This design was run with a modified .lib file in place of the original IHP SG13G2 PDK's. Gate delays, capacitances and power were changed (see the excerpt below), so these are not the results of the original IHP SG13G2. The PDK's .lef, .gds and wire RC files are unchanged.

$ cat src/rtl/tcon_pkg.sv
// Shared types and constants for the TCON display-timing generator.
// Latency: n/a (declarations only).
// Backpressure: n/a.
package tcon_pkg;

    typedef enum logic [1:0] {
        ST_IDLE = 2'd0,
        ST_LOAD = 2'd1,
        ST_RUN  = 2'd2,
        ST_ERR  = 2'd3
    } tcon_state_e;

    localparam int TCON_HCNT_BW = 12;
    localparam int TCON_VCNT_BW = 12;
    localparam int TCON_HSPM_BW = 8;
    localparam int TCON_VSPM_BW = 8;
    localparam int TCON_FCNT_BW = 8;

    // Per-frame mode bits held in the shadow set
    typedef struct packed {
        logic hs_pol;
        logic vs_pol;
        logic de_pol;
        logic de_only;
    } tcon_mode_t;

    // Level a timing output sits at when its raw signal is deasserted
    function automatic logic inactive_lvl(input logic pol);
        return ~pol;
    endfunction

endpackage

$ cat src/rtl/tcon_axis_cnt.sv
// One timing axis: position counter, wrap compare, sync and active window decode.
// Latency: counter updates on the clock edge; decodes are combinational from the counter.
// Backpressure: none; advances whenever step_i is high, clr_i has priority.
module tcon_axis_cnt
    import tcon_pkg::*;
#(
    parameter int CNT_BW = TCON_HCNT_BW,
    parameter int PM_BW  = TCON_HSPM_BW
) (
    input  logic              clk,
    input  logic              rstn,
    input  logic              clr_i,
    input  logic              step_i,
    input  logic [PM_BW-1:0]  pw_i,
    input  logic [PM_BW-1:0]  bp_i,
    input  logic [CNT_BW-1:0] at_i,
    input  logic [PM_BW-1:0]  fp_i,
    output logic [CNT_BW-1:0] cnt_o,
    output logic              wrap_o,
    output logic              sync_o,
    output logic              act_o
);
    // One extra bit so a total of exactly 2^CNT_BW is representable
    localparam int TW = CNT_BW + 1;

    logic [CNT_BW-1:0] cnt_q, cnt_d;
    logic [TW-1:0]     total, act_start, act_end, cnt_ext;

    // Window boundaries derived from the shadowed geometry
    always_comb begin
        total     = TW'(pw_i) + TW'(bp_i) + TW'(at_i) + TW'(fp_i);
        act_start = TW'(pw_i) + TW'(bp_i);
        act_end   = act_start + TW'(at_i);
        cnt_ext   = TW'(cnt_q);
    end

    assign wrap_o = (cnt_ext == (total - TW'(1)));
    assign sync_o = (cnt_ext < TW'(pw_i));
    assign act_o  = (cnt_ext >= act_start) && (cnt_ext < act_end);
    assign cnt_o  = cnt_q;

    // Next count: clear wins, otherwise step and wrap at total-1
    always_comb begin
        cnt_d = cnt_q;
        if (clr_i) begin
            cnt_d = '0;
        end else if (step_i) begin
            cnt_d = wrap_o ? '0 : cnt_q + CNT_BW'(1);
        end
    end

    // Counter register
    always_ff @(posedge clk or negedge rstn) begin
        if (!rstn) begin
            cnt_q <= '0;
        end else begin
            cnt_q <= cnt_d;
        end
    end

endmodule

$ cat src/rtl/tcon_timing_gen.sv
// Display timing generator: HS/VS/DE with polarity, DE-only mode, line IRQ, frame count, shadowed config.
// Latency: enable to first frame_start is 3 cycles; timing outputs lag h_cnt/v_cnt by 1 cycle.
// Backpressure: none; free-running while enabled, enable low returns to idle on the next cycle.
module tcon_timing_gen
    import tcon_pkg::*;
#(
    parameter int HCNT_BW = TCON_HCNT_BW,
    parameter int VCNT_BW = TCON_VCNT_BW,
    parameter int HSPM_BW = TCON_HSPM_BW,
    parameter int VSPM_BW = TCON_VSPM_BW,
    parameter int FCNT_BW = TCON_FCNT_BW
) (
    input  logic               clk,
    input  logic               rstn,
    input  logic               enable,
    input  logic [HSPM_BW-1:0] reg_hspw,
    input  logic [HSPM_BW-1:0] reg_hsbp,
    input  logic [HSPM_BW-1:0] reg_hsfp,
    input  logic [HCNT_BW-1:0] reg_hsat,
    input  logic [VSPM_BW-1:0] reg_vspw,
    input  logic [VSPM_BW-1:0] reg_vsbp,
    input  logic [VSPM_BW-1:0] reg_vsfp,
    input  logic [VCNT_BW-1:0] reg_vsat,
    input  logic               reg_hs_pol,
    input  logic               reg_vs_pol,
    input  logic               reg_de_pol,
    input  logic               reg_de_only,
    input  logic [VCNT_BW-1:0] reg_line_irq,
    input  logic               reg_upd,
    output logic [HCNT_BW-1:0] h_cnt,
    output logic [VCNT_BW-1:0] v_cnt,
    output logic               hs_out,
    output logic               vs_out,
    output logic               de_out,
    output logic               frame_start,
    output logic               line_irq,
    output logic [FCNT_BW-1:0] frame_cnt,
    output logic               upd_done,
    output logic               cfg_err
);
    localparam int HTW = HCNT_BW + 1;
    localparam int VTW = VCNT_BW + 1;
    localparam logic [HTW-1:0] HT_MAX = {1'b1, {HCNT_BW{1'b0}}};
    localparam logic [VTW-1:0] VT_MAX = {1'b1, {VCNT_BW{1'b0}}};

    tcon_state_e state_q, state_d;

    // Shadow set, loaded on LOAD and on a pending frame-end reload
    logic [HSPM_BW-1:0] hspw_q, hsbp_q, hsfp_q;
    logic [HCNT_BW-1:0] hsat_q;
    logic [VSPM_BW-1:0] vspw_q, vsbp_q, vsfp_q;
    logic [VCNT_BW-1:0] vsat_q, line_irq_cfg_q;
    tcon_mode_t         mode_q, mode_in;

    logic               upd_pending_q, upd_pending_d;
    logic [FCNT_BW-1:0] frame_cnt_q;
    logic               hs_q, vs_q, de_q, frame_start_q, line_irq_q, upd_done_q, cfg_err_q;

    logic               run, cnt_clr, v_step, frame_end, reload, shd_load, cfg_ok;
    logic               hs_raw, vs_raw, de_raw;
    logic [HTW-1:0]     ht_chk;
    logic [VTW-1:0]     vt_chk;
    logic [HCNT_BW-1:0] h_cnt_w;
    logic [VCNT_BW-1:0] v_cnt_w;
    logic               h_wrap, h_sync, h_act, v_wrap, v_sync, v_act;

    assign mode_in = '{hs_pol: reg_hs_pol, vs_pol: reg_vs_pol,
                       de_pol: reg_de_pol, de_only: reg_de_only};

    // Validity of the candidate configuration presented on reg_*
    always_comb begin
        ht_chk = HTW'(reg_hspw) + HTW'(reg_hsbp) + HTW'(reg_hsat) + HTW'(reg_hsfp);
        vt_chk = VTW'(reg_vspw) + VTW'(reg_vsbp) + VTW'(reg_vsat) + VTW'(reg_vsfp);
        cfg_ok = (reg_hsat != '0) && (reg_vsat != '0)
              && (ht_chk <= HT_MAX) && (vt_chk <= VT_MAX)
              && (ht_chk >= HTW'(2)) && (vt_chk >= VTW'(2));
    end

    // FSM state register
    always_ff @(posedge clk or negedge rstn) begin
        if (!rstn) begin
            state_q <= ST_IDLE;
        end else begin
            state_q <= state_d;
        end
    end

    // FSM next state; enable low always returns to IDLE
    always_comb begin
        state_d = state_q;
        if (!enable) begin
            state_d = ST_IDLE;
        end else begin
            case (state_q)
                ST_IDLE: state_d = ST_LOAD;
                ST_LOAD: state_d = cfg_ok ? ST_RUN : ST_ERR;
                ST_RUN:  if (reload && !cfg_ok) state_d = ST_ERR;
                ST_ERR:  state_d = ST_ERR;
                default: state_d = ST_IDLE;
            endcase
        end
    end

    // FSM outputs: counting only while running and still enabled
    always_comb begin
        run       = (state_q == ST_RUN) && enable;
        cnt_clr   = !run;
        v_step    = run && h_wrap;
        frame_end = run && h_wrap && v_wrap;
        reload    = frame_end && upd_pending_q;
        shd_load  = ((state_q == ST_LOAD) && enable) || reload;
    end

    tcon_axis_cnt #(.CNT_BW(HCNT_BW), .PM_BW(HSPM_BW)) u_h_axis (
        .clk    (clk),
        .rstn   (rstn),
        .clr_i  (cnt_clr),
        .step_i (run),
        .pw_i   (hspw_q),
        .bp_i   (hsbp_q),
        .at_i   (hsat_q),
        .fp_i   (hsfp_q),
        .cnt_o  (h_cnt_w),
        .wrap_o (h_wrap),
        .sync_o (h_sync),
        .act_o  (h_act)
    );

    tcon_axis_cnt #(.CNT_BW(VCNT_BW), .PM_BW(VSPM_BW)) u_v_axis (
        .clk    (clk),
        .rstn   (rstn),
        .clr_i  (cnt_clr),
        .step_i (v_step),
        .pw_i   (vspw_q),
        .bp_i   (vsbp_q),
        .at_i   (vsat_q),
        .fp_i   (vsfp_q),
        .cnt_o  (v_cnt_w),
        .wrap_o (v_wrap),
        .sync_o (v_sync),
        .act_o  (v_act)
    );

    // Shadow registers; polarities reset active-high so outputs idle low
    always_ff @(posedge clk or negedge rstn) begin
        if (!rstn) begin
            hspw_q         <= '0;
            hsbp_q         <= '0;
            hsfp_q         <= '0;
            hsat_q         <= '0;
            vspw_q         <= '0;
            vsbp_q         <= '0;
            vsfp_q         <= '0;
            vsat_q         <= '0;
            line_irq_cfg_q <= '0;
            mode_q         <= '{hs_pol: 1'b1, vs_pol: 1'b1, de_pol: 1'b1, de_only: 1'b0};
        end else if (shd_load) begin
            hspw_q         <= reg_hspw;
            hsbp_q         <= reg_hsbp;
            hsfp_q         <= reg_hsfp;
            hsat_q         <= reg_hsat;
            vspw_q         <= reg_vspw;
            vsbp_q         <= reg_vsbp;
            vsfp_q         <= reg_vsfp;
            vsat_q         <= reg_vsat;
            line_irq_cfg_q <= reg_line_irq;
            mode_q         <= mode_in;
        end
    end

    // Update request: a pulse coinciding with a reload re-arms for the next frame end
    always_comb begin
        upd_pending_d = upd_pending_q;
        if (!run) begin
            upd_pending_d = 1'b0;
        end else begin
            if (reload) upd_pending_d = 1'b0;
            if (reg_upd) upd_pending_d = 1'b1;
        end
    end

    // Pending flag and completed-frame counter (cleared only by reset)
    always_ff @(posedge clk or negedge rstn) begin
        if (!rstn) begin
            upd_pending_q <= 1'b0;
            frame_cnt_q   <= '0;
        end else begin
            upd_pending_q <= upd_pending_d;
            if (frame_end) frame_cnt_q <= frame_cnt_q + FCNT_BW'(1);
        end
    end

    // Raw decodes before polarity
    always_comb begin
        hs_raw = h_sync && !mode_q.de_only;
        vs_raw = v_sync && !mode_q.de_only;
        de_raw = h_act && v_act;
    end

    // Output register stage: one cycle behind the counters, inactive when not running
    always_ff @(posedge clk or negedge rstn) begin
        if (!rstn) begin
            hs_q          <= 1'b0;
            vs_q          <= 1'b0;
            de_q          <= 1'b0;
            frame_start_q <= 1'b0;
            line_irq_q    <= 1'b0;
            upd_done_q    <= 1'b0;
            cfg_err_q     <= 1'b0;
        end else begin
            if (run) begin
                hs_q          <= hs_raw ~^ mode_q.hs_pol;
                vs_q          <= vs_raw ~^ mode_q.vs_pol;
                de_q          <= de_raw ~^ mode_q.de_pol;
                frame_start_q <= (h_cnt_w == '0) && (v_cnt_w == '0);
                line_irq_q    <= (h_cnt_w == '0) && (v_cnt_w == line_irq_cfg_q);
            end else begin
                hs_q          <= inactive_lvl(mode_q.hs_pol);
                vs_q          <= inactive_lvl(mode_q.vs_pol);
                de_q          <= inactive_lvl(mode_q.de_pol);
                frame_start_q <= 1'b0;
                line_irq_q    <= 1'b0;
            end
            upd_done_q <= reload;
            cfg_err_q  <= (state_d == ST_ERR);
        end
    end

    assign h_cnt       = h_cnt_w;
    assign v_cnt       = v_cnt_w;
    assign hs_out      = hs_q;
    assign vs_out      = vs_q;
    assign de_out      = de_q;
    assign frame_start = frame_start_q;
    assign line_irq    = line_irq_q;
    assign frame_cnt   = frame_cnt_q;
    assign upd_done    = upd_done_q;
    assign cfg_err     = cfg_err_q;

endmodule
$ cat config.mk
export PLATFORM = ihp-sg13g2
export DESIGN_NAME = tcon_timing_gen
export DESIGN_NICKNAME = d
export VERILOG_FILES = /design/src/rtl/tcon_pkg.sv /design/src/rtl/tcon_axis_cnt.sv /design/src/rtl/tcon_timing_gen.sv
export SDC_FILE = /design/constraint.sdc
export NUM_CORES = 1
export LEC_CHECK = 0
export ABC_AREA = 0
export BUFFER_PORTS_ARGS = -buffer_cell sg13g2_buf_2
export CAP_MARGIN = 30
export CORE_ASPECT_RATIO = 1.2
export CORE_MARGIN = 20
export CORE_UTILIZATION = 65
export CTS_CLUSTER_DIAMETER = 120
export DETAILED_ROUTE_END_ITERATION = 8
export LIB_FILES = /design/modified/sg13g2_stdcell_typ_1p20V_25C.lib
export PLACE_DENSITY = 0.89
export SLEW_MARGIN = 20
export SYNTH_ARGS = -nofsm -noshare
export SYNTH_HDL_FRONTEND = slang
export SYNTH_SLANG_ARGS = --single-unit
export TNS_END_PERCENT = 50
$ cat constraint.sdc
create_clock -name clk -period 5.66 [get_ports clk]
set_input_delay 0 -clock clk [delete_from_list [all_inputs] [get_ports clk]]
set_output_delay 0 -clock clk [all_outputs]
set_load 0.02 [all_outputs]
$ cat ihp-sg13g2_excerpts/config.mk
# Some lines of ihp-sg13g2/config.mk
# The design's config.mk overrides what is set with ?=.
export DONT_USE_CELLS += \
sg13g2_lgcp_1 \
sg13g2_sighold \
sg13g2_slgcp_1 \
sg13g2_dfrbp_2
export CORE_MARGIN ?= 17.5
export PLACE_DENSITY ?= 0.65
export MIN_ROUTING_LAYER    ?= Metal2
export MAX_ROUTING_LAYER    ?= Metal5
$ cat ihp-sg13g2_excerpts/tech.lef
# Some lines of ihp-sg13g2/lef/sg13g2_tech.lef
LAYER Metal2
  TYPE ROUTING ;
  DIRECTION VERTICAL ;
  PITCH 0.48 ;
  WIDTH 0.20 ;
END Metal2
LAYER Metal3
  TYPE ROUTING ;
  DIRECTION HORIZONTAL ;
  PITCH 0.42 ;
  WIDTH 0.20 ;
END Metal3
LAYER Metal4
  TYPE ROUTING ;
  DIRECTION VERTICAL ;
  PITCH 0.48 ;
  WIDTH 0.20 ;
END Metal4
LAYER Metal5
  TYPE ROUTING ;
  DIRECTION HORIZONTAL ;
  PITCH 0.42 ;
  WIDTH 0.20 ;
END Metal5
# Some lines of ihp-sg13g2/lef/sg13g2_stdcell.lef
SITE CoreSite
  CLASS CORE ;
  SIZE 0.48 BY 3.78 ;
END CoreSite
$ cat ihp-sg13g2_excerpts/setRC.tcl
# Some lines of ihp-sg13g2/setRC.tcl
# kohm/um and pF/um, for estimates until the routed wires are extracted.
set_layer_rc -layer Metal2 -resistance 2.53519E-03 -capacitance 1.69121E-04
set_layer_rc -layer Metal3 -resistance 1.54329E-03 -capacitance 1.82832E-04
set_layer_rc -layer Metal4 -resistance 6.31424E-04 -capacitance 1.66454E-04
set_layer_rc -layer Metal5 -resistance 6.84051E-04 -capacitance 8.57431E-05
set_wire_rc -signal -resistance 2.07259E-03 -capacitance 1.73072E-04
set_wire_rc -clock -resistance 2.48603E-03 -capacitance 1.44812E-04
$ cat ihp-sg13g2_excerpts/modified/cells.lib
/* modified .lib (not the original values) */
/* An excerpt, not the whole library; the values are the modified ones that the flow read. Cells:
   for some kinds of gate, the type with the most total area after synthesis of the first run. It
   also covers part of the worst setup path after layout of the first run. Some of that path's arcs
   have their delay table, with only the index points near the path's slews and loads. Where several
   tables fit an arc's edges, the slowest sets its delay; tables that set no delay on this path are
   left out. Further tables are examples, with their first few index points only. Everything else is
   left out. */
/* /design/modified/sg13g2_stdcell_typ_1p20V_25C.lib (modified) */
library (sg13g2_stdcell_typ_1p20V_25C) {
  delay_model : table_lookup;
  capacitive_load_unit (1,pf);
  leakage_power_unit : "1pW";
  time_unit : "1ns";
  voltage_unit : "1V";
  nom_voltage : 1.2;
  power_lut_template (POWER_7x7ds1) {
    variable_1 : input_transition_time;
    variable_2 : total_output_net_capacitance;
  }
  lu_table_template (TIMING_DELAY_7x7ds1) {
    variable_1 : input_net_transition;
    variable_2 : total_output_net_capacitance;
  }
  power_lut_template (passive_POWER_7x1ds1) {
    variable_1 : input_transition_time;
  }
  cell (sg13g2_a21oi_1) {
    area : 9.072;
    cell_leakage_power : 81.2787;
    pin (Y) {
      direction : "output";
      function : "!((A1*A2)+B1)";
    }
    pin (A1) {
      direction : "input";
      capacitance : 0.0029235;
    }
    pin (A2) {
      direction : "input";
      capacitance : 0.00295801;
    }
    pin (B1) {
      direction : "input";
      capacitance : 0.00279194;
    }
  }
  cell (sg13g2_a221oi_1) {
    area : 14.5152;
    pin (Y) {
      direction : "output";
      function : "!((A1*A2)+(B1*B2)+C1)";
      timing () {
        related_pin : "A2";
        timing_sense : negative_unate;
        timing_type : combinational;
        when : "(A1 * !B1 * !B2 * !C1)";
        cell_fall (TIMING_DELAY_7x7ds1) {
          index_1 ("0.174, 0.3294");
          index_2 ("0.001, 0.0234, 0.039");
          values ( \
            "0.0941422, 0.189903, 0.246777", \
            "0.124115, 0.237085, 0.299678" \
          );
        }
      }
    }
    pin (A1) {
      direction : "input";
      capacitance : 0.00287755;
    }
    pin (A2) {
      direction : "input";
      capacitance : 0.0029124;
    }
    pin (B1) {
      direction : "input";
      capacitance : 0.00283679;
    }
    pin (B2) {
      direction : "input";
      capacitance : 0.00292997;
    }
    pin (C1) {
      direction : "input";
      capacitance : 0.00277022;
    }
  }
  cell (sg13g2_and2_1) {
    area : 9.072;
    cell_leakage_power : 172.013;
    pin (X) {
      direction : "output";
      function : "(A*B)";
    }
    pin (A) {
      direction : "input";
      capacitance : 0.00223745;
    }
    pin (B) {
      direction : "input";
      capacitance : 0.00223179;
    }
  }
  cell (sg13g2_and3_2) {
    area : 12.7008;
    pin (X) {
      direction : "output";
      function : "(A*B*C)";
      timing () {
        related_pin : "B";
        timing_sense : positive_unate;
        timing_type : combinational;
        cell_rise (TIMING_DELAY_7x7ds1) {
          index_1 ("0.0966, 0.174");
          index_2 ("0.0468, 0.078, 0.1296");
          values ( \
            "0.289088, 0.343186, 0.429845", \
            "0.321655, 0.375983, 0.462666" \
          );
        }
      }
    }
    pin (A) {
      direction : "input";
      capacitance : 0.00224792;
    }
    pin (B) {
      direction : "input";
      capacitance : 0.00222108;
    }
    pin (C) {
      direction : "input";
      capacitance : 0.0022245;
    }
  }
  cell (sg13g2_buf_1) {
    area : 7.2576;
    cell_leakage_power : 120.246;
    pin (X) {
      direction : "output";
      function : "A";
      timing () {
        related_pin : "A";
        timing_sense : positive_unate;
        timing_type : combinational;
        cell_rise (TIMING_DELAY_7x7ds1) {
          index_1 ("0.0186, 0.0966, 0.174");
          index_2 ("0.0234, 0.039, 0.0648, 0.108");
          values ( \
            "0.117621, 0.162069, 0.235435, 0.357988", \
            "0.152213, 0.196733, 0.269984, 0.392724", \
            "0.174195, 0.21863, 0.292005, 0.414581" \
          );
        }
      }
    }
    pin (A) {
      direction : "input";
      capacitance : 0.00208232;
    }
  }
  cell (sg13g2_dfrbpq_1) {
    area : 48.9888;
    cell_leakage_power : 678.986;
    pin (Q) {
      direction : "output";
      function : "IQ";
      timing () {
        related_pin : "CLK";
        timing_sense : non_unate;
        timing_type : rising_edge;
        cell_rise (TIMING_DELAY_7x7ds1) {
          index_1 ("0.0186, 0.0966");
          index_2 ("0.001, 0.0234, 0.039");
          values ( \
            "0.142244, 0.201616, 0.241034", \
            "0.176434, 0.236329, 0.275852" \
          );
        }
      }
    }
    pin (CLK) {
      direction : "input";
      capacitance : 0.00238192;
      internal_power () {
        rise_power (passive_POWER_7x1ds1) {
          index_1 ("0.0186, 0.0966, 0.174");
          values ( \
            "0.00972118, 0.00938124, 0.00940447" \
          );
        }
      }
    }
    pin (D) {
      direction : "input";
      capacitance : 0.00122087;
    }
    pin (RESET_B) {
      direction : "input";
      capacitance : 0.00437453;
    }
    ff (IQ,IQN) {
      clear : "RESET_B'";
      clocked_on : "CLK";
      next_state : "D";
    }
  }
  cell (sg13g2_inv_1) {
    area : 5.4432;
    cell_leakage_power : 62.3732;
    pin (Y) {
      direction : "output";
      function : "!(A)";
      timing () {
        related_pin : "A";
        timing_sense : negative_unate;
        timing_type : combinational;
        cell_rise (TIMING_DELAY_7x7ds1) {
          index_1 ("0.0186, 0.0966");
          index_2 ("0.001, 0.0234");
          values ( \
            "0.0248833, 0.102725", \
            "0.0481984, 0.154129" \
          );
        }
      }
    }
    pin (A) {
      direction : "input";
      capacitance : 0.00295347;
    }
  }
  cell (sg13g2_mux2_1) {
    area : 18.144;
    cell_leakage_power : 224.168;
    pin (X) {
      direction : "output";
      function : "(!S*A0)+(S*A1)";
      timing () {
        related_pin : "S";
        timing_sense : negative_unate;
        timing_type : combinational;
        when : "(A0 * !A1)";
        cell_rise (TIMING_DELAY_7x7ds1) {
          index_1 ("0.0186, 0.0966, 0.174");
          index_2 ("0.001, 0.0234, 0.039");
          values ( \
            "0.135208, 0.216221, 0.26733", \
            "0.17417, 0.255305, 0.30643", \
            "0.1984, 0.279505, 0.330538" \
          );
        }
      }
    }
    pin (A0) {
      direction : "input";
      capacitance : 0.00266933;
    }
    pin (A1) {
      direction : "input";
      capacitance : 0.00276923;
    }
    pin (S) {
      direction : "input";
      capacitance : 0.0048483;
    }
  }
  cell (sg13g2_nand4_1) {
    area : 10.8864;
    cell_leakage_power : 104.392;
    pin (Y) {
      direction : "output";
      function : "!(A*B*C*D)";
      timing () {
        related_pin : "A";
        timing_sense : negative_unate;
        timing_type : combinational;
        cell_fall (TIMING_DELAY_7x7ds1) {
          index_1 ("0.0186, 0.0966");
          index_2 ("0.001, 0.0234, 0.039");
          values ( \
            "0.0594279, 0.245658, 0.373064", \
            "0.0866152, 0.280281, 0.408164" \
          );
        }
      }
      internal_power () {
        related_pin : "D";
        rise_power (POWER_7x7ds1) {
          index_1 ("0.0186, 0.0966, 0.174");
          index_2 ("0.001, 0.0234");
          values ( \
            "0.00166139, 0.00163471", \
            "0.00151746, 0.00157549", \
            "0.00153357, 0.00153586" \
          );
        }
      }
    }
    pin (A) {
      direction : "input";
      capacitance : 0.00235424;
    }
    pin (B) {
      direction : "input";
      capacitance : 0.00246848;
    }
    pin (C) {
      direction : "input";
      capacitance : 0.00248384;
    }
    pin (D) {
      direction : "input";
      capacitance : 0.00245946;
    }
  }
  cell (sg13g2_nor2_1) {
    area : 7.2576;
    cell_leakage_power : 76.2896;
    pin (Y) {
      direction : "output";
      function : "!(A+B)";
    }
    pin (A) {
      direction : "input";
      capacitance : 0.00334475;
    }
    pin (B) {
      direction : "input";
      capacitance : 0.00321097;
    }
  }
  cell (sg13g2_nor3_1) {
    area : 9.072;
    pin (Y) {
      direction : "output";
      function : "!(A+B+C)";
      timing () {
        related_pin : "B";
        timing_sense : negative_unate;
        timing_type : combinational;
        cell_rise (TIMING_DELAY_7x7ds1) {
          index_1 ("0.0186, 0.0966");
          index_2 ("0.001, 0.0234");
          values ( \
            "0.0962939, 0.364723", \
            "0.130252, 0.403507" \
          );
        }
      }
    }
    pin (A) {
      direction : "input";
      capacitance : 0.00331208;
    }
    pin (B) {
      direction : "input";
      capacitance : 0.00332449;
    }
    pin (C) {
      direction : "input";
      capacitance : 0.00318864;
    }
  }
  cell (sg13g2_o21ai_1) {
    area : 9.072;
    cell_leakage_power : 164.632;
    pin (Y) {
      direction : "output";
      function : "!((A1+A2)*B1)";
      timing () {
        related_pin : "A1";
        timing_sense : negative_unate;
        timing_type : combinational;
        cell_rise (TIMING_DELAY_7x7ds1) {
          index_1 ("0.0186, 0.0966, 0.174, 0.3294");
          index_2 ("0.001, 0.0234");
          values ( \
            "0.0507995, 0.169957", \
            "0.0724647, 0.194584", \
            "0.0865518, 0.215661", \
            "0.106537, 0.254236" \
          );
        }
      }
      internal_power () {
        related_pin : "B1";
        rise_power (POWER_7x7ds1) {
          index_1 ("0.0186, 0.0966, 0.174");
          index_2 ("0.001, 0.0234");
          values ( \
            "0.00160531, 0.00209212", \
            "0.00145993, 0.00186839", \
            "0.00160048, 0.00173127" \
          );
        }
      }
    }
    pin (A1) {
      direction : "input";
      capacitance : 0.00310183;
    }
    pin (A2) {
      direction : "input";
      capacitance : 0.00307335;
    }
    pin (B1) {
      direction : "input";
      capacitance : 0.00295286;
    }
  }
  cell (sg13g2_or2_1) {
    area : 9.072;
    cell_leakage_power : 156.257;
    pin (X) {
      direction : "output";
      function : "(A+B)";
      timing () {
        related_pin : "B";
        timing_sense : positive_unate;
        timing_type : combinational;
        cell_rise (TIMING_DELAY_7x7ds1) {
          index_1 ("0.0186, 0.0966, 0.174");
          index_2 ("0.001, 0.0234, 0.039");
          values ( \
            "0.0636727, 0.143736, 0.196592", \
            "0.105365, 0.186278, 0.239314", \
            "0.131507, 0.213449, 0.266287" \
          );
        }
      }
    }
    pin (A) {
      direction : "input";
      capacitance : 0.00269094;
    }
    pin (B) {
      direction : "input";
      capacitance : 0.00250386;
    }
  }
  cell (sg13g2_xnor2_1) {
    area : 14.5152;
    cell_leakage_power : 142.18;
    pin (Y) {
      direction : "output";
      function : "!(A^B)";
    }
    pin (A) {
      direction : "input";
      capacitance : 0.00584666;
    }
    pin (B) {
      direction : "input";
      capacitance : 0.00529184;
    }
  }
  cell (sg13g2_xor2_1) {
    area : 14.5152;
    pin (X) {
      direction : "output";
      function : "(A^B)";
      timing () {
        related_pin : "A";
        timing_sense : non_unate;
        timing_type : combinational;
        cell_rise (TIMING_DELAY_7x7ds1) {
          index_1 ("0.174, 0.3294");
          index_2 ("0.001, 0.0234");
          values ( \
            "0.096462, 0.2315", \
            "0.117537, 0.276611" \
          );
        }
      }
    }
    pin (A) {
      direction : "input";
      capacitance : 0.00597508;
    }
    pin (B) {
      direction : "input";
      capacitance : 0.00534103;
    }
  }
}
# results with the modified .lib
# Yosys cells after proc, flatten, opt, wreduce, memory -nomap -nowiden

Cells that the tools add are included.

Multipliers: 0
Eq/ne operators: 9
Multiplexer cells: 17
Add/subtract/negate cells: 17
Magnitude comparators: 10
Shifts and indexed selects: 0
Bitwise gates (word level): 6
Divide/modulo/power cells: 0
Reduce and logical (&&, ||, !) cells: 26

Operators by type and width:

| cell                                                                                 | number |
|---|---|
| 12-bit two-way mux                                                                   | 5 |
| 13-bit by 8-bit adder with 13-bit output                                             | 4 |
| 9-bit by 12-bit adder with 13-bit output                                             | 4 |
| 8-bit by 8-bit adder with 9-bit output                                               | 4 |
| 12-bit by 13-bit == test with 1-bit output                                           | 2 |
| 12-bit by 13-bit greater-or-equal comparator with 1-bit output                       | 2 |
| 13-bit by 2-bit greater-or-equal comparator with 1-bit output, second input constant | 2 |
| 13-bit <= comparator, second input constant                                          | 2 |
| 12-bit by 13-bit < comparator with 1-bit output                                      | 2 |
| 13-bit by 1-bit subtractor with 13-bit output, second input constant                 | 2 |
| 12-bit by 1-bit adder with 12-bit output, second input constant                      | 2 |
| 12-bit logical NOT                                                                   | 2 |
| 12-bit by 8-bit < comparator with 1-bit output                                       | 2 |
| 12-bit nonzero test                                                                  | 2 |
| 1-bit logical AND                                                                    | 18 |
| 12-bit == test                                                                       | 1 |
| 1-bit two-way mux                                                                    | 9 |
| 8-bit by 1-bit adder with 8-bit output, second input constant                        | 1 |
| 2-bit case mux with 4 select lines                                                   | 1 |
| 2-bit == test, second input constant                                                 | 3 |
| 2-bit two-way mux                                                                    | 2 |
| 3-bit by 2-bit != test with 1-bit output, second input constant                      | 1 |
| 1-bit NOT                                                                            | 3 |
| 1-bit bitwise XNOR                                                                   | 3 |
| other kinds (5)                                                                      | 6 |

Input port bits: 92
Latch bits: 0
Logic and storage cells: 110
Flip-flop bits (word level): 130
Memory bits (writable): 0
Output and inout port bits: 39
Memories: 0
ROM bits: 0

# Depth between registers and ports, before layout

Gate-level depths: netlist of the first run.

Depth in word-level cells: 14
Mapped depth: 28
Gate-level depth less buffers: 17

# Modules after synthesis

A second synthesis of the first run with hierarchy kept.

Cells, all modules: 2048
Area, all modules: 26531.1 sq um

Modules (own cells, without submodules):

| module          | seq. area each (sq um) | area each (sq um) | cells each | times used |
|---|---|---|---|---|
| tcon_timing_gen | 5192.8                 | 13299.0           | 830        | 1 |
| tcon_axis_cnt   | 587.9                  | 6616.0            | 609        | 2 |

# Worst setup path after synthesis of the first run

Ideal clock, no wire load.

Path type: register to register
Start: register vsbp_q[3]
End: register hsbp_q[0]
Period minus slack after synthesis: 3.411 ns
Stages on the path, launching flop included: 27
Library setup time: 0.111 ns
Data required time: 5.549 ns
Path slack: 2.249 ns
Arrival time: 3.300 ns
Path buffers: 9
Cells stage by stage: dfrbpq_1 buf_8 buf_8 nor3_2 nor3_2 nand3_1 buf_4 xor2_1 or2_1 buf_4 nor2_2 nor3_1 buf_2 mux2_1 nor3_2 a221oi_1 nor4_2 or4_1 nand4_1 mux2_1 buf_8 and3_2 buf_8 buf_16 buf_8 nand4_1 nand4_1

Word-level cells in the longest chain between the ends: 8

RTL lines:

| what                                          | RTL line               | RTL |
|---|---|---|
| from (decl)                                   | tcon_timing_gen.sv:51  | `logic [VSPM_BW-1:0] vspw_q, vsbp_q, vsfp_q;` |
| from (signal assigned)                        | tcon_timing_gen.sv:163 | `vsbp_q <= reg_vsbp;` |
| 8-bit by 8-bit adder with 9-bit output        | tcon_axis_cnt.sv:31    | `total = TW'(pw_i) + TW'(bp_i) + TW'(at_i) + TW'(fp_i);` |
| 9-bit by 12-bit adder with 13-bit output      | tcon_axis_cnt.sv:31    |  |
| 13-bit by 8-bit adder with 13-bit output      | tcon_axis_cnt.sv:31    |  |
| 13-bit by 1-bit subtractor with 13-bit output | tcon_axis_cnt.sv:37    | `assign wrap_o = (cnt_ext == (total - TW'(1)));` |
| 12-bit by 13-bit == test with 1-bit output    | tcon_axis_cnt.sv:37    |  |
| 1-bit logical AND                             | tcon_timing_gen.sv:109 | `frame_end = run && h_wrap && v_wrap;` |
| 1-bit logical AND                             | tcon_timing_gen.sv:110 | `reload = frame_end && upd_pending_q;` |
| 1-bit logical OR                              | tcon_timing_gen.sv:111 | `shd_load = ((state_q == ST_LOAD) && enable) \|\| reload;` |
| to (signal assigned)                          | tcon_timing_gen.sv:159 | `hsbp_q <= reg_hsbp;` |
| to (decl)                                     | tcon_timing_gen.sv:49  | `logic [HSPM_BW-1:0] hspw_q, hsbp_q, hsfp_q;` |

No other way between the ends.
A chain may end at the register's enable or synchronous reset.

# Worst setup path after layout of the first run

Start: register vspw_q[1]
End: register vsfp_q[3]

Word-level cells in the longest chain between the ends: 8

RTL lines:

| what                                          | RTL line               | RTL |
|---|---|---|
| from (decl)                                   | tcon_timing_gen.sv:51  |  |
| from (signal assigned)                        | tcon_timing_gen.sv:162 | `vspw_q <= reg_vspw;` |
| 8-bit by 8-bit adder with 9-bit output        | tcon_axis_cnt.sv:31    |  |
| 9-bit by 12-bit adder with 13-bit output      | tcon_axis_cnt.sv:31    |  |
| 13-bit by 8-bit adder with 13-bit output      | tcon_axis_cnt.sv:31    |  |
| 13-bit by 1-bit subtractor with 13-bit output | tcon_axis_cnt.sv:37    |  |
| 12-bit by 13-bit == test with 1-bit output    | tcon_axis_cnt.sv:37    |  |
| 1-bit logical AND                             | tcon_timing_gen.sv:109 |  |
| 1-bit logical AND                             | tcon_timing_gen.sv:110 |  |
| 1-bit logical OR                              | tcon_timing_gen.sv:111 |  |
| to (signal assigned)                          | tcon_timing_gen.sv:164 | `vsfp_q <= reg_vsfp;` |
| to (decl)                                     | tcon_timing_gen.sv:51  |  |

No other way between the ends.

# Use of the excerpt's cells after synthesis of the first run

Cells by type:

| cell             | number | total area (sq um) |
|---|---|---|
| dfrbpq_1         | 130    | 6368.5 |
| o21ai_1          | 348    | 3157.1 |
| nand4_1          | 226    | 2460.3 |
| xnor2_1          | 165    | 2395.0 |
| buf_1            | 308    | 2235.3 |
| and2_1           | 178    | 1614.8 |
| a21oi_1          | 173    | 1569.5 |
| nor2_1           | 209    | 1516.8 |
| xor2_1           | 57     | 827.4 |
| a221oi_1         | 52     | 754.8 |
| nor3_1           | 61     | 553.4 |
| inv_1            | 87     | 473.6 |
| mux2_1           | 24     | 435.5 |
| or2_1            | 36     | 326.6 |
| and3_2           | 2      | 25.4 |
| other types (21) | 697    | 7661.1 |
| total            | 2753   | 32375.0 |

# Slew, load and delay along the final worst setup path of the first run

Loads are pin plus wire capacitance. Wire resistance can move a delay away from a plain table lookup.

Path type: register to register
Clock arrival at the launching flip-flop: 0.3621 ns

Arcs:

| cell     | pins     | transitions  | wire delay to the input (ns) | input slew (ns) | output load (pF) | arc delay (ns) |
|---|---|---|---|---|---|---|
| dfrbpq_1 | CLK to Q | rise to rise | 0.0000                       | 0.0223          | 0.0190           | 0.1916 |
| buf_1    | A to X   | rise to rise | 0.0001                       | 0.0773          | 0.0505           | 0.2197 |
| a22oi_1  | A1 to Y  | rise to fall | 0.0010                       | 0.2147          | 0.0243           | 0.2006 |
| o21ai_1  | A1 to Y  | fall to rise | 0.0003                       | 0.1551          | 0.0091           | 0.1292 |
| nand3_1  | B to Y   | rise to fall | 0.0001                       | 0.0995          | 0.0240           | 0.2370 |
| xor2_1   | A to X   | fall to rise | 0.0002                       | 0.2248          | 0.0182           | 0.2131 |
| or2_1    | B to X   | rise to rise | 0.0002                       | 0.1734          | 0.0234           | 0.2133 |
| nor2_2   | B to Y   | rise to fall | 0.0003                       | 0.1243          | 0.0049           | 0.0696 |
| nor3_1   | B to Y   | fall to rise | 0.0000                       | 0.0594          | 0.0147           | 0.2794 |
| mux2_1   | S to X   | rise to fall | 0.0001                       | 0.2980          | 0.0148           | 0.3021 |
| nor3_2   | A to Y   | fall to rise | 0.0001                       | 0.0807          | 0.0178           | 0.2237 |
| a221oi_1 | A2 to Y  | rise to fall | 0.0001                       | 0.1972          | 0.0108           | 0.1416 |
| nor4_2   | C to Y   | fall to rise | 0.0002                       | 0.1031          | 0.0229           | 0.3370 |
| or4_1    | B to X   | rise to rise | 0.0001                       | 0.3314          | 0.0078           | 0.2442 |
| nand4_1  | A to Y   | rise to fall | 0.0001                       | 0.0611          | 0.0100           | 0.1505 |
| mux2_1   | S to X   | fall to rise | 0.0002                       | 0.1491          | 0.0228           | 0.2692 |
| and3_2   | B to X   | rise to rise | 0.0004                       | 0.1226          | 0.0516           | 0.3070 |
| buf_2    | A to X   | rise to rise | 0.0032                       | 0.1473          | 0.0434           | 0.1787 |
| buf_1    | A to X   | rise to rise | 0.0016                       | 0.1008          | 0.0386           | 0.1961 |
| buf_1    | A to X   | rise to rise | 0.0007                       | 0.1657          | 0.0354           | 0.2059 |
| nand4_1  | C to Y   | rise to fall | 0.0004                       | 0.1533          | 0.0054           | 0.1615 |
| nand4_1  | B to Y   | fall to rise | 0.0000                       | 0.1133          | 0.0046           | 0.0795 |

Arrival time: 4.9220 ns
Data required time: 5.9090 ns
Path slack: 0.9870 ns

# results with the modified .lib
==> results of run 1 <==
==> per-stage QoR <==
stage | area (um2) | std cells | util (%) | hold WS (ns) | setup slack, ns
after CTS | 33700 | 2802 | 69.5 | 0.00358 | 1.10
after global routing | 33700 | 2802 | 69.5 | 0.0271 | 0.657
final | 33700 | 2802 | 69.5 | 0.0173 | 0.987
after detailed placement | 31400 | 2708 | 64.9 | 0.188 | 1.17
after floorplan | 32400 | 2753 | - | 0.0883 | 2.25
after global placement | 31400 | 2708 | 64.9 | 0.169 | 1.32
==> flip-flops by register name, summed over array words and instances, names as in the netlist, 12 cells and up <==
name            flops
hsat_q             12
vsat_q             12
u_v_axis.cnt_o     12
u_h_axis.cnt_o     12
line_irq_cfg_q     12
==> per-layer routing <==
| metal | up-vias | global-route usage, % |
|---|---|---|
| Metal5 | - | 0.0455 |
| Metal1 | 9810 | - |
| Metal3 | 1962 | 19.4 |
| Metal4 | 59 | 2.80 |
| Metal2 | 9695 | 39.3 |
==> logic make-up (layout without fill, tap and decap cells) <==
| group | Yosys count | after routing | share of synthesized area (%) |
|---|---|---|---|
| compound gates | 736 | 736 | 22.6 |
| xor+xnor | 222 | 222 | 9.95 |
| buf+inv | 519 | 568 | 13.8 |
| flops | 130 | 130 | 19.7 |
| mux | 24 | 24 | 1.35 |
| simple gates | 1122 | 1122 | 32.6 |
==> layout make-up <==
cell class	count	share of cell area, %
flip-flops and latches	130	18.9
inverters	87	1.41
multi-input cells	2104	64.0
clock buffers	51	4.52
repair buffers	430	11.2
==> synth_stat cells <==
library cell     number
sg13g2_mux2_1        24
sg13g2_or3_1         18
sg13g2_and3_1        19
sg13g2_nor4_2        10
sg13g2_nor3_2        10
sg13g2_buf_16         1
sg13g2_a22oi_1      126
sg13g2_or4_1          7
sg13g2_nor2_2        16
sg13g2_buf_8         27
sg13g2_and4_1        16
sg13g2_buf_1        308
sg13g2_a21o_1        37
sg13g2_nand3_1       77
sg13g2_nor4_1        33
sg13g2_buf_2         59
sg13g2_o21ai_1      348
sg13g2_nand2_1      141
sg13g2_nor3_1        61
sg13g2_xor2_1        57
sg13g2_nor2b_1       18
sg13g2_nor2b_2        2
sg13g2_nand3b_1      12
sg13g2_nand2_2        4
sg13g2_and2_1       178
sg13g2_inv_1         87
sg13g2_buf_4         37
sg13g2_and3_2         2
sg13g2_a221oi_1      52
sg13g2_or2_1         36
sg13g2_nor2_1       209
sg13g2_dfrbpq_1     130
sg13g2_nand2b_1      27
sg13g2_xnor2_1      165
sg13g2_nand4_1      226
sg13g2_a21oi_1      173
==> critical path, delay by kind of cell, from the launching register on <==
| kind | cells | cell delay [ns] |
|---|---|---|
| AO/OA/AOI/OAI | 3 | 0.47 |
| buffers and inverters | 4 | 0.81 |
| XOR/XNOR | 1 | 0.21 |
| flip-flops | 1 | 0.19 |
| AND/OR/NAND/NOR | 11 | 2.30 |
| multiplexers | 2 | 0.57 |
==> what timing repair did <==
action                                 in CTS  in global routing
hold buffers                               43                  0
endpoints found under the hold margin      43                  0
setup buffers                               0                  0
==> worst min path at each step <==
stage / startpoint / to / depth (start not counted)
after floorplan: rstn / cfg_err$_DFF_PN0_ / 0
final: reg_vsat[11] / vsat_q[11]$_DFFE_PN0P_ / 4
after global routing: reg_vsbp[2] / vsbp_q[2]$_DFFE_PN0P_ / 4
after global placement: reg_upd / upd_pending_q$_DFFE_PN0P_ / 3
after CTS: reg_vsfp[3] / vsfp_q[3]$_DFFE_PN0P_ / 4
after detailed placement: reg_upd / upd_pending_q$_DFFE_PN0P_ / 3
==> tab_implementation.tex, run 1 <==
\begin{tabular}{lr}
\hline
Metric & Value \\
\hline
\multicolumn{2}{l}{\textbf{Synthesis}} \\
\quad Yosys warning count & 1 \\
\quad Library cells used by synthesis & 36 \\
\quad Instance count of the mapped netlist & 2753 \\
\quad Post-synthesis net count & 2845 \\
\quad Fraction of post-synthesis cell area in the top cell type by area & 19.7\% \\
\quad Total of flip-flops plus latches after synthesis & 130 \\
\quad Synth Cell Area & 32400 um2 \\
\quad Portion of the post-synthesis area used by sequential elements & 19.7\% \\
\quad Synth area leader & sg13g2\_dfrbpq\_1 \\
\quad Main area contributors after synthesis & sg13g2\_dfrbpq\_1, sg13g2\_o21ai\_1, sg13g2\_nand4\_1 \\
\quad Synth Area per Inst & 11.8 um2 \\
\multicolumn{2}{l}{\textbf{Route}} \\
\quad Total length of routed Metal4 wires & 12000 um \\
\quad Metal2 layer wirelength in the final routing & 38000 um \\
\quad Uppermost signal routing layer after detailed routing & Metal5 \\
\quad Routed vias & 21500 \\
\quad DR DRC count & 0 \\
\quad Detailed Route WL & 80600 um \\
\quad Via-per-instance ratio & 7.68 \\
\quad Number of DRC markers in iteration 0 & 2492 \\
\quad Number of detailed-route iterations in the first pass & 5 \\
\quad Metal3 wirelength from detailed routing & 30300 um \\
\quad Post-DRT Antenna Nets & 0 \\
\quad Drt wl/cell & 28.8 um \\
\multicolumn{2}{l}{\textbf{STA}} \\
\quad RSZ-0062 raised after global routing & no \\
\quad Minimum clock period & 4.67 ns \\
\quad Max-fanout violation count & 1 \\
\quad Highest attainable clock frequency & 214 MHz \\
\quad Setup violation total in the final timing report & 0 \\
\quad Hold violation total from the final report & 0 \\
\quad Final period utilization & 82.6\% \\
\quad Setup\_tns & 0 ns \\
\quad Max-slew violation total from the final report & 0 \\
\quad Actual slew at the worst max-slew pin & 0.907 ns \\
\quad Relative slew margins & 63.8\% \\
\quad Worst clock skew & 0.0109 ns \\
\multicolumn{2}{l}{\textbf{Flow run}} \\
\quad Reported max-cap violation count & 0 \\
\multicolumn{2}{l}{\textbf{GRT}} \\
\quad Maximum number of pins on one net before global-route repair & 17 \\
\quad Aggregate global-route resource usage & 14.8\% \\
\quad Total congestion overflow & 0 \\
\quad Global-route wire length before repair & 125000 um \\
\quad Antenna violations before repair & 0 \\
\quad Vias in the first global route & 18900 \\
\multicolumn{2}{l}{\textbf{Die}} \\
\quad Placement Rows & 63 \\
\quad Die boundary width & 244 um \\
\quad Total number of tap cells & 0 \\
\quad Area of the core & 48500 um2 \\
\quad Starting Density & 66.8\% \\
\quad Ports & 131 \\
\quad Die area & 69300 um2 \\
\quad Overall die height & 284 um \\
\multicolumn{2}{l}{\textbf{Clock network}} \\
\quad Deepest clock path buffer count & 3 \\
\quad TritonCTS clock tree & done \\
\quad TritonCTS Buffers & 49 \\
\quad Clock input transition at the sequential cells of the worst setup and hold paths & 0.03 ns \\
\quad Total number of clock tree sinks & 130 \\
\quad Root buffer cell & sg13g2\_buf\_8 \\
\quad Clock network latency to the later pin of the worst-skew pair & 0.37 ns \\
\quad Max H-tree Level & 5 \\
\quad \# resized after CTS & 0 \\
\multicolumn{2}{l}{\textbf{Placed design}} \\
\quad Number of input and output port buffers inserted & 130 \\
\quad Final HPWL DP & 62300 um \\
\quad Final weighted congestion in routability-driven placement & 0.587 \\
\multicolumn{2}{l}{\textbf{Cells and area}} \\
\quad Antenna Cells & 0 \\
\quad Fraction of final layout cells with drive strength greater than 1 & 8.10\% \\
\quad Commonest non-fill, non-tap cells in the layout & sg13g2\_o21ai\_1, sg13g2\_buf\_1, sg13g2\_nand4\_1, sg13g2\_nor2\_1, sg13g2\_and2\_1 \\
\quad Layout Area Growth over Synthesis & 3.98\% \\
\quad Sequential cell area & 6370 um2 \\
\quad Commonest non-fill, non-tap cell in the layout & sg13g2\_o21ai\_1 \\
\quad Combined area of the multi-input logic cells & 21500 um2 \\
\quad Fill cell total of the finished layout & 2362 \\
\quad Final \#Nets & 2894 \\
\multicolumn{2}{l}{\textbf{Critical path}} \\
\quad Category of the worst setup path capture point & flip-flop \\
\quad Peak fanout along the critical path & 8 \\
\quad R2r worst-path depth & 21 \\
\quad Worst reg2reg startpoint & vspw\_q[1]\$\_DFFE\_PN0P\_ \\
\quad Cell with the largest stage delay on the worst path & sg13g2\_nor4\_2 \\
\quad End point of the critical path & vsfp\_q[3]\$\_DFFE\_PN0P\_ \\
\quad Setup CP Type & flip-flop to flip-flop \\
\quad Startpoint type of the worst setup path & flip-flop \\
\quad Delay of the slowest critical-path stage & 0.34 ns \\
\quad Critical Path, Cell by Cell & buf\_1 > a22oi\_1 > o21ai\_1 > nand3\_1 > xor2\_1 > or2\_1 > nor2\_2 > nor3\_1 > mux2\_1 > nor3\_2 > a221oi\_1 > nor4\_2 > or4\_1 > nand4\_1 > mux2\_1 > and3\_2 > buf\_2 > buf\_1 > buf\_1 > nand4\_1 > nand4\_1 \\
\quad Endpoint of the worst-slack reg-to-reg timing path & vsfp\_q[3]\$\_DFFE\_PN0P\_ \\
\quad Data required time at the worst endpoint & 5.91 ns \\
\quad Reg2reg setup slack & 0.99 ns \\
\quad Worst Setup SP & vspw\_q[1]\$\_DFFE\_PN0P\_ \\
\quad Data arrival, critical path & 4.92 ns \\
\multicolumn{2}{l}{\textbf{Worst hold path}} \\
\quad Hold WC Path Type & primary input to flip-flop \\
\multicolumn{2}{l}{\textbf{Run status}} \\
\quad Failing checks & fanout limit \\
\quad Status & finished with violations \\
\hline
\end{tabular}
Power of run 1 is not shown: default switching activity piles up to over one toggle a cycle in this logic, so the estimate is an artifact.
==> run 2, diff against run 1 <==
--- a/config.mk
+++ b/config.mk
@@ -5,16 +5,16 @@
 export SDC_FILE = /design/constraint.sdc
 export NUM_CORES = 1
 export LEC_CHECK = 0
-export ABC_AREA = 0
+export ABC_AREA = 1
 export BUFFER_PORTS_ARGS = -buffer_cell sg13g2_buf_2
 export CAP_MARGIN = 30
 export CORE_ASPECT_RATIO = 1.2
 export CORE_MARGIN = 20
-export CORE_UTILIZATION = 65
+export CORE_UTILIZATION = 56
 export CTS_CLUSTER_DIAMETER = 120
 export DETAILED_ROUTE_END_ITERATION = 8
 export LIB_FILES = /design/modified/sg13g2_stdcell_typ_1p20V_25C.lib
-export PLACE_DENSITY = 0.89
+export PLACE_DENSITY = 0.84
 export SLEW_MARGIN = 20
 export SYNTH_ARGS = -nofsm -noshare
 export SYNTH_HDL_FRONTEND = slang
==> constraint.sdc (replaced) <==
create_clock -name clk -period 3.8 [get_ports clk]
set_input_delay 0 -clock clk [delete_from_list [all_inputs] [get_ports clk]]
set_output_delay 0 -clock clk [all_outputs]
set_load 0.02 [all_outputs]
# results with the modified .lib
==> run 2 against run 1 <==
The flow still finishes with violations (fanout limit). Synthesized cell count fell by 35%. Die area fell by 19%. Worst setup slack got worse by 0.84 ns. Global-route usage fell by 3.4 points. Non-clock buffer count fell by 117. Register-to-register slack got worse by 0.84 ns. Largest cell class unchanged.
==> tab_implementation.tex, run 2 <==
\begin{tabular}{lr}
\hline
Metric & Value \\
\hline
\multicolumn{2}{l}{\textbf{Run status}} \\
\quad Status & finished with violations \\
\quad Failing checks & fanout limit \\
\multicolumn{2}{l}{\textbf{Cells and area}} \\
\quad Final \#Nets & 2146 (-26\%) \\
\quad Layout Area Growth over Synthesis & 15.5\% \\
\quad Sequential cell area & 6370 um2 (about the same) \\
\quad Fraction of final layout cells with drive strength greater than 1 & 16.9\% (+8.8 points) \\
\quad Commonest non-fill, non-tap cells in the layout & sg13g2\_nand2\_1, sg13g2\_inv\_1, sg13g2\_o21ai\_1, sg13g2\_buf\_2, sg13g2\_a21oi\_1 \\
\quad Combined area of the multi-input logic cells & 12400 um2 (-42\%) \\
\quad Antenna Cells & 0 (unchanged) \\
\quad Commonest non-fill, non-tap cell in the layout & sg13g2\_nand2\_1 \\
\quad Fill cell total of the finished layout & 1884 (-20\%) \\
\multicolumn{2}{l}{\textbf{Synthesis}} \\
\quad Synth area leader & sg13g2\_dfrbpq\_1 \\
\quad Post-synthesis net count & 1893 (-33\%) \\
\quad Synth Area per Inst & 12.1 um2 (+3.0\%) \\
\quad Fraction of post-synthesis cell area in the top cell type by area & 29.2\% (+9.5 points) \\
\quad Cell with the most instances after synthesis & sg13g2\_nand2\_1 \\
\quad Ranking of synthesized cells by instance count & sg13g2\_nand2\_1, sg13g2\_inv\_1, sg13g2\_o21ai\_1, sg13g2\_a21oi\_1, sg13g2\_dfrbpq\_1 \\
\quad Portion of the post-synthesis area used by sequential elements & 29.2\% (+9.5 points) \\
\quad Yosys warning count & 1 (unchanged) \\
\quad Instance count of the mapped netlist & 1801 (-35\%) \\
\quad Synth Cell Area & 21800 um2 (-33\%) \\
\quad Library cells used by synthesis & 34 (-5.6\%) \\
\quad Main area contributors after synthesis & sg13g2\_dfrbpq\_1, sg13g2\_nand2\_1, sg13g2\_o21ai\_1 \\
\quad Total of flip-flops plus latches after synthesis & 130 (unchanged) \\
\quad Main flop type after synthesis & sg13g2\_dfrbpq\_1 \\
\multicolumn{2}{l}{\textbf{STA}} \\
\quad Max-slew violation total from the final report & 0 (unchanged) \\
\quad Setup violation total in the final timing report & 0 (unchanged) \\
\quad Highest attainable clock frequency & 274 MHz (+28\%) \\
\quad Worst clock skew & 0.0162 ns (+0.00534 ns) \\
\quad Relative slew margins & 85.5\% (+22 points) \\
\quad Hold violation total from the final report & 0 (unchanged) \\
\quad Actual slew at the worst max-slew pin & 0.364 ns (-0.543 ns) \\
\quad Final period utilization & 96.0\% (+13 points) \\
\quad Final-layout worst hold slack & 0.179 ns (+0.162 ns) \\
\quad RSZ-0062 raised after global routing & yes \\
\quad Max-fanout violation count & 1 (unchanged) \\
\quad Minimum clock period & 3.65 ns (-1.02 ns) \\
\quad Setup\_tns & 0 ns (unchanged) \\
\multicolumn{2}{l}{\textbf{GRT}} \\
\quad Vias in the first global route & 11500 (-39\%) \\
\quad Aggregate global-route resource usage & 11.4\% (-3.4 points) \\
\quad Total congestion overflow & 0 (unchanged) \\
\quad Maximum number of pins on one net before global-route repair & 17 (unchanged) \\
\quad Antenna violations before repair & 0 (unchanged) \\
\quad Global-route wire length before repair & 75500 um (-40\%) \\
\multicolumn{2}{l}{\textbf{Route}} \\
\quad Number of DRC markers in iteration 0 & 818 (-67\%) \\
\quad Drt wl/cell & 24.1 um (-16\%) \\
\quad Detailed Route WL & 49400 um (-39\%) \\
\quad Number of detailed-route iterations in the first pass & 6 (+1) \\
\quad Metal2 layer wirelength in the final routing & 26600 um (-30\%) \\
\quad Via-per-instance ratio & 6.07 (-21\%) \\
\quad Total length of routed Metal4 wires & 5010 um (-58\%) \\
\quad Post-DRT Antenna Nets & 0 (unchanged) \\
\quad Metal3 wirelength from detailed routing & 17700 um (-41\%) \\
\quad Routed vias & 12500 (-42\%) \\
\quad DR DRC count & 0 (unchanged) \\
\multicolumn{2}{l}{\textbf{Critical path}} \\
\quad Delay of the slowest critical-path stage & 0.22 ns (-0.12 ns) \\
\quad Most frequent cell on the critical path & sg13g2\_nand2\_1 \\
\quad Data arrival, critical path & 3.89 ns (-1.03 ns) \\
\quad End point of the critical path & line\_irq\_cfg\_q[8]\$\_DFFE\_PN0P\_ \\
\quad Worst reg2reg startpoint & vspw\_q[1]\$\_DFFE\_PN0P\_ \\
\quad Startpoint type of the worst setup path & flip-flop \\
\quad Setup CP Type & flip-flop to flip-flop \\
\quad Worst Setup SP & vspw\_q[1]\$\_DFFE\_PN0P\_ \\
\quad Endpoint of the worst-slack reg-to-reg timing path & line\_irq\_cfg\_q[8]\$\_DFFE\_PN0P\_ \\
\quad Peak fanout along the critical path & 8 (unchanged) \\
\quad Data required time at the worst endpoint & 4.04 ns (-1.87 ns) \\
\quad Cell with the largest stage delay on the worst path & sg13g2\_dfrbpq\_1 \\
\quad Reg2reg setup slack & 0.15 ns (-0.84 ns) \\
\quad Category of the worst setup path capture point & flip-flop \\
\quad R2r worst-path depth & 32 (+52\%) \\
\multicolumn{2}{l}{\textbf{Clock network}} \\
\quad Root buffer cell & sg13g2\_buf\_8 \\
\quad Max H-tree Level & 5 (unchanged) \\
\quad Deepest clock path buffer count & 3 (unchanged) \\
\quad Total number of clock tree sinks & 130 (unchanged) \\
\quad Clock input transition at the sequential cells of the worst setup and hold paths & 0.02 ns (about the same) \\
\quad Clock network latency to the later pin of the worst-skew pair & 0.37 ns (about the same) \\
\quad TritonCTS clock tree & done \\
\quad TritonCTS Buffers & 49 (unchanged) \\
\multicolumn{2}{l}{\textbf{Placed design}} \\
\quad Final HPWL DP & 36600 um (-41\%) \\
\quad Final weighted congestion in routability-driven placement & 0.519 (-12\%) \\
\quad Number of input and output port buffers inserted & 130 (unchanged) \\
\multicolumn{2}{l}{\textbf{Die}} \\
\quad Area of the core & 38100 um2 (-21\%) \\
\quad Placement Rows & 56 (-11\%) \\
\quad Starting Density & 57.3\% (-9.5 points) \\
\quad Die area & 56400 um2 (-19\%) \\
\quad Overall die height & 256 um (-9.9\%) \\
\quad Die boundary width & 220 um (-9.7\%) \\
\quad Ports & 131 (unchanged) \\
\quad Total number of tap cells & 0 (unchanged) \\
\multicolumn{2}{l}{\textbf{Flow run}} \\
\quad Reported max-cap violation count & 0 (unchanged) \\
\multicolumn{2}{l}{\textbf{Worst hold path}} \\
\quad Hold WC Path Type & primary input to flip-flop \\
\hline
\end{tabular}
## run 2: cell types whose count changed in the layout (fill, tap and decap cells not counted), moves of 96 or more
cell,before,now
sg13g2_nand2_2,4,100
sg13g2_o21ai_1,348,188
sg13g2_and2_1,178,12
sg13g2_buf_1,255,67
sg13g2_nor2_1,209,68
sg13g2_nand2_1,141,382
sg13g2_a22oi_1,126,11
sg13g2_inv_1,87,248
sg13g2_nand4_1,226,10
## run 2: final cells by class
type	count	area share, %
clock buffers	51	6.04
inverters	260	5.75
multi-input cells	1300	49.3
flip-flops and latches	130	25.3
repair buffers	313	13.6
## run 2: kinds of logic (layout without fill, tap and decap cells)
| kind of cell | count (synthesis) | count (layout) | share of synthesized area [%] |
|---|---|---|---|
| AO/OA/AOI/OAI | 395 | 395 | 17.6 |
| flip-flops | 130 | 130 | 29.2 |
| AND/OR/NAND/NOR | 736 | 736 | 28.1 |
| XOR/XNOR | 169 | 169 | 11.2 |
| buffers and inverters | 371 | 624 | 13.9 |
## run 2: worst max-delay path: cells and delay by family, from the launching register on
| family | cells | cell delay [ns] |
|---|---|---|
| AND/OR/NAND/NOR | 12 | 1.21 |
| AO/OA/AOI/OAI | 11 | 1.18 |
| buffers and inverters | 7 | 0.61 |
| XOR/XNOR | 2 | 0.29 |
| flip-flops | 1 | 0.22 |
## run 2: how the worst min path moves through the flow
| stage | endpoint | depth (start not counted) | slack (ns) | start |
|---|---|---|---|---|
| after global placement | line_irq_cfg_q[3]$_DFFE_PN0P_ | 3 | 0.15 | reg_line_irq[3] |
| after detailed placement | line_irq_cfg_q[7]$_DFFE_PN0P_ | 3 | 0.16 | reg_line_irq[7] |
| after floorplan | hsat_q[10]$_DFFE_PN0P_ | 2 | 0.08 | reg_hsat[10] |
| after CTS | line_irq_cfg_q[5]$_DFFE_PN0P_ | 4 | 0.15 | reg_line_irq[5] |
| final | line_irq_cfg_q[1]$_DFFE_PN0P_ | 4 | 0.18 | reg_line_irq[1] |
| after global routing | line_irq_cfg_q[0]$_DFFE_PN0P_ | 4 | 0.13 | reg_line_irq[0] |
## run 2: metal layers
layer / global-route usage (%) / up-vias / share of wire (%)
Metal5: 0 / - / 0.14
Metal4: 1.42 / 14 / 10
Metal3: 14.8 / 636 / 36
Metal2: 31.6 / 5525 / 54
Metal1: - / 6302 / -
## run 2: stage by stage
stage | setup slack (ns) | utilization (%) | instance area (um2) | cells
floorplan | 0.917 | - | 21800 | 1801
global route | -0.0996 | 66.1 | 25200 | 2054
global placement | 0.396 | 57.6 | 21900 | 1894
CTS | 0.115 | 65.5 | 25000 | 2037
detailed placement | 0.188 | 57.6 | 21900 | 1894
finish | 0.151 | 66.1 | 25200 | 2054
## run 2: what timing repair did
| action | 4_1_cts | 5_1_grt |
|---|---|---|
| gates resized for setup | 0 | 31 |
| setup buffers | 0 | 17 |
| hold endpoints to repair | 95 | 0 |
| setup endpoints to repair | 0 | 87 |
| hold buffers | 92 | 0 |
Power of run 2 is left out for the same reason.
==> run 3, diff against run 2 <==
--- a/config.mk
+++ b/config.mk
@@ -5,16 +5,16 @@
 export SDC_FILE = /design/constraint.sdc
 export NUM_CORES = 1
 export LEC_CHECK = 0
-export ABC_AREA = 1
 export BUFFER_PORTS_ARGS = -buffer_cell sg13g2_buf_2
 export CAP_MARGIN = 30
 export CORE_ASPECT_RATIO = 1.2
 export CORE_MARGIN = 20
-export CORE_UTILIZATION = 56
+export CORE_UTILIZATION = 65
 export CTS_CLUSTER_DIAMETER = 120
 export DETAILED_ROUTE_END_ITERATION = 8
+export GPL_ROUTABILITY_DRIVEN = 0
 export LIB_FILES = /design/modified/sg13g2_stdcell_typ_1p20V_25C.lib
-export PLACE_DENSITY = 0.84
+export PLACE_DENSITY = 0.89
 export SLEW_MARGIN = 20
 export SYNTH_ARGS = -nofsm -noshare
 export SYNTH_HDL_FRONTEND = slang
==> constraint.sdc (replaced) <==
create_clock -name clk -period 4.5 [get_ports clk]
set_input_delay 0 -clock clk [delete_from_list [all_inputs] [get_ports clk]]
set_output_delay 0 -clock clk [all_outputs]
set_load 0.02 [all_outputs]
# results with the modified .lib
==> run 3 against run 2 <==
First-iteration DRC count rose to 2.6 times the previous value. Utilization up 3.8 points. Via count rose by 72%. Design area increased by 34%. Clock skew shrank 0.0016 ns. The flow still finishes with violations (fanout limit). Hold slack worse by 0.16 ns. Flip-flop and latch count unchanged. Routed wire length up 63%. Global-route usage is 3.4 points higher. Register-to-register slack better by 0.07 ns.
==> tab_implementation.tex, run 3 (same netlist as run 1, synthesis figures left out) <==
\begin{tabular}{lr}
\hline
Metric & Value \\
\hline
\multicolumn{2}{l}{\textbf{Die}} \\
\quad Starting Density & 66.8\% (+9.5 points) \\
\quad Die area & 69300 um2 (+23\%) \\
\quad Ports & 131 (unchanged) \\
\quad Placement Rows & 63 (+13\%) \\
\quad Die boundary width & 244 um (+11\%) \\
\quad Area of the core & 48500 um2 (+27\%) \\
\quad Total number of tap cells & 0 (unchanged) \\
\quad Overall die height & 284 um (+11\%) \\
\multicolumn{2}{l}{\textbf{Cells and area}} \\
\quad Commonest non-fill, non-tap cell in the layout & sg13g2\_o21ai\_1 \\
\quad Fin area & 33900 um2 (+34\%) \\
\quad Antenna Cells & 0 (unchanged) \\
\quad Fraction of final layout cells with drive strength greater than 1 & 8.46\% (-8.4 points) \\
\quad Fill cell total of the finished layout & 2351 (+25\%) \\
\quad Commonest non-fill, non-tap cells in the layout & sg13g2\_o21ai\_1, sg13g2\_buf\_1, sg13g2\_nand4\_1, sg13g2\_nor2\_1, sg13g2\_and2\_1 \\
\quad Utilization after layout & 69.9\% (+3.8 points) \\
\quad Layout Area Growth over Synthesis & 4.65\% \\
\quad Final \#Nets & 2916 (+36\%) \\
\multicolumn{2}{l}{\textbf{Clock network}} \\
\quad Clock network latency to the later pin of the worst-skew pair & 0.38 ns (about the same) \\
\quad Max H-tree Level & 5 (unchanged) \\
\quad Deepest clock path buffer count & 3 (unchanged) \\
\quad Clock input transition at the sequential cells of the worst setup and hold paths & 0.03 ns (about the same) \\
\quad TritonCTS clock tree & done \\
\quad TritonCTS Buffers & 49 (unchanged) \\
\quad Root buffer cell & sg13g2\_buf\_8 \\
\quad Total number of clock tree sinks & 130 (unchanged) \\
\multicolumn{2}{l}{\textbf{Critical path}} \\
\quad Critical Path, Cell by Cell & buf\_1 > nand3\_1 > nor2\_1 > or3\_1 > nor4\_2 > nor2\_2 > a221oi\_1 > nand4\_1 > buf\_1 > a21oi\_1 > nor4\_1 > or4\_1 > nor2\_1 > a22oi\_1 > nand4\_1 > mux2\_1 > and3\_2 > buf\_1 > buf\_1 > nand4\_1 > nand4\_1 \\
\quad Delay of the slowest critical-path stage & 0.39 ns (+0.17 ns) \\
\quad Data required time at the worst endpoint & 4.75 ns (+0.71 ns) \\
\quad Data arrival, critical path & 4.53 ns (+0.64 ns) \\
\quad Cell with the largest stage delay on the worst path & sg13g2\_nand4\_1 \\
\quad Peak fanout along the critical path & 8 (unchanged) \\
\quad Reg2reg setup slack & 0.22 ns (+0.07 ns) \\
\quad Category of the worst setup path capture point & flip-flop \\
\quad Startpoint type of the worst setup path & flip-flop \\
\quad Setup CP Type & flip-flop to flip-flop \\
\multicolumn{2}{l}{\textbf{Route}} \\
\quad Number of detailed-route iterations in the first pass & 5 (-1) \\
\quad Drt wl/cell & 28.5 um (+19\%) \\
\quad Post-DRT Antenna Nets & 0 (unchanged) \\
\quad DR DRC count & 0 (unchanged) \\
\quad Number of DRC markers in iteration 0 & 2138 (+160\%) \\
\quad Routed vias & 21500 (+72\%) \\
\quad Via-per-instance ratio & 7.62 (+25\%) \\
\quad Detailed Route WL & 80600 um (+63\%) \\
\multicolumn{2}{l}{\textbf{Run status}} \\
\quad Failing checks & fanout limit \\
\quad Status & finished with violations \\
\multicolumn{2}{l}{\textbf{Placed design}} \\
\quad Area post-placement & 31600 um2 (+44\%) \\
\quad Number of input and output port buffers inserted & 130 (unchanged) \\
\quad Final HPWL DP & 62200 um (+70\%) \\
\multicolumn{2}{l}{\textbf{STA}} \\
\quad Final period utilization & 95.1\% (-0.93 points) \\
\quad Max-fanout violation count & 1 (unchanged) \\
\quad Setup violation total in the final timing report & 0 (unchanged) \\
\quad Max-slew violation total from the final report & 0 (unchanged) \\
\quad Minimum clock period & 4.28 ns (+0.630 ns) \\
\quad Worst clock skew & 0.0146 ns (-0.00162 ns) \\
\quad Hold violation total from the final report & 0 (unchanged) \\
\quad Highest attainable clock frequency & 234 MHz (-15\%) \\
\quad Actual slew at the worst max-slew pin & 0.554 ns (+0.190 ns) \\
\quad Relative slew margins & 77.9\% (-7.6 points) \\
\multicolumn{2}{l}{\textbf{Worst hold path}} \\
\quad Hold WC Path Type & primary input to flip-flop \\
\multicolumn{2}{l}{\textbf{Flow run}} \\
\quad Reported max-cap violation count & 0 (unchanged) \\
\multicolumn{2}{l}{\textbf{GRT}} \\
\quad Global-route wire length before repair & 125000 um (+66\%) \\
\quad Maximum number of pins on one net before global-route repair & 17 (unchanged) \\
\quad Aggregate global-route resource usage & 14.8\% (+3.4 points) \\
\quad Antenna violations before repair & 0 (unchanged) \\
\quad Vias in the first global route & 19000 (+65\%) \\
\quad Total congestion overflow & 0 (unchanged) \\
\hline
\end{tabular}
==> run 3: cell types whose count changed in the layout (fill, tap and decap cells not counted), moves of 49 or more <==
cell                  before  now
sg13g2_a22oi_1            11  126
sg13g2_and2_1             12  178
sg13g2_buf_1              67  268
sg13g2_dlygate4sd3_1      92   43
sg13g2_inv_1             248   87
sg13g2_nand2_1           382  141
sg13g2_nand2_2           100    4
sg13g2_nand4_1            10  226
sg13g2_nor2_1             68  209
sg13g2_o21ai_1           188  348
sg13g2_xnor2_1            99  165
==> run 3: timing repair <==
| item | CTS | global route |
|---|---|---|
| setup endpoints to repair | 0 | 97 |
| gates resized for setup | 0 | 3 |
| setup buffers | 0 | 8 |
| hold endpoints to repair | 45 | 0 |
| hold buffers | 43 | 0 |
==> run 3: per-layer routing <==
metal / vias to the layer above / GRT usage [%] / routed length, um
Metal5: - / 0 / 294
Metal4: 43 / 1.99 / 11600
Metal3: 1839 / 19.9 / 30600
Metal2: 9766 / 39.5 / 38100
Metal1: 9864 / - / -
==> run 3: worst paths after layout <==
| check | start | end | cells past startpoint |
|---|---|---|---|
| hold / removal | reg_vsfp[6] | vsfp_q[6]$_DFFE_PN0P_ | 4 |
| hold reg to reg | frame_cnt[2]$_DFFE_PN0P_ | frame_cnt[2]$_DFFE_PN0P_ | 1 |
| min in group asynchronous | rstn | hsbp_q[4]$_DFFE_PN0P_ | 2 |
| setup / recovery | vsbp_q[3]$_DFFE_PN0P_ | hsbp_q[5]$_DFFE_PN0P_ | 21 |
| setup reg to reg | vsbp_q[3]$_DFFE_PN0P_ | hsbp_q[5]$_DFFE_PN0P_ | 21 |
| max in group asynchronous | rstn | u_h_axis.cnt_o[10]$_DFF_PN0_ | 7 |
==> run 3: area by class of cell <==
cell class | instances | area (um2) | share of cell area [%]
clock buffers | 51 | 1520 | 4.49
inverters | 87 | 474 | 1.40
multi-input cells | 2104 | 21600 | 63.6
flip-flops and latches | 130 | 6370 | 18.8
repair buffers | 452 | 3960 | 11.7
==> run 3: critical path, delay by kind of cell (launching register included) <==
| family | cells | cell delay [ns] |
|---|---|---|
| AOI/OAI and AO/OA | 3 | 0.43 |
| muxes | 1 | 0.18 |
| buffers and inverters | 4 | 0.78 |
| and+or+nand+nor | 13 | 2.55 |
| DFF | 1 | 0.22 |
==> run 3: stage by stage <==
step / worst slack (ns) / hold slack [ns] / cells / setup TNS [ns]
after floorplan: 1.09 / 0.0883 / 2753 / 0
after global placement: 0.407 / 0.165 / 2722 / 0
after detailed placement: 0.185 / 0.170 / 2722 / 0
after CTS: 0.173 / 0.00251 / 2816 / 0
after global routing: -0.0596 / 0.0132 / 2824 / -0.216
final: 0.221 / 0.0221 / 2824 / 0
Power of run 3 is left out for the same reason.
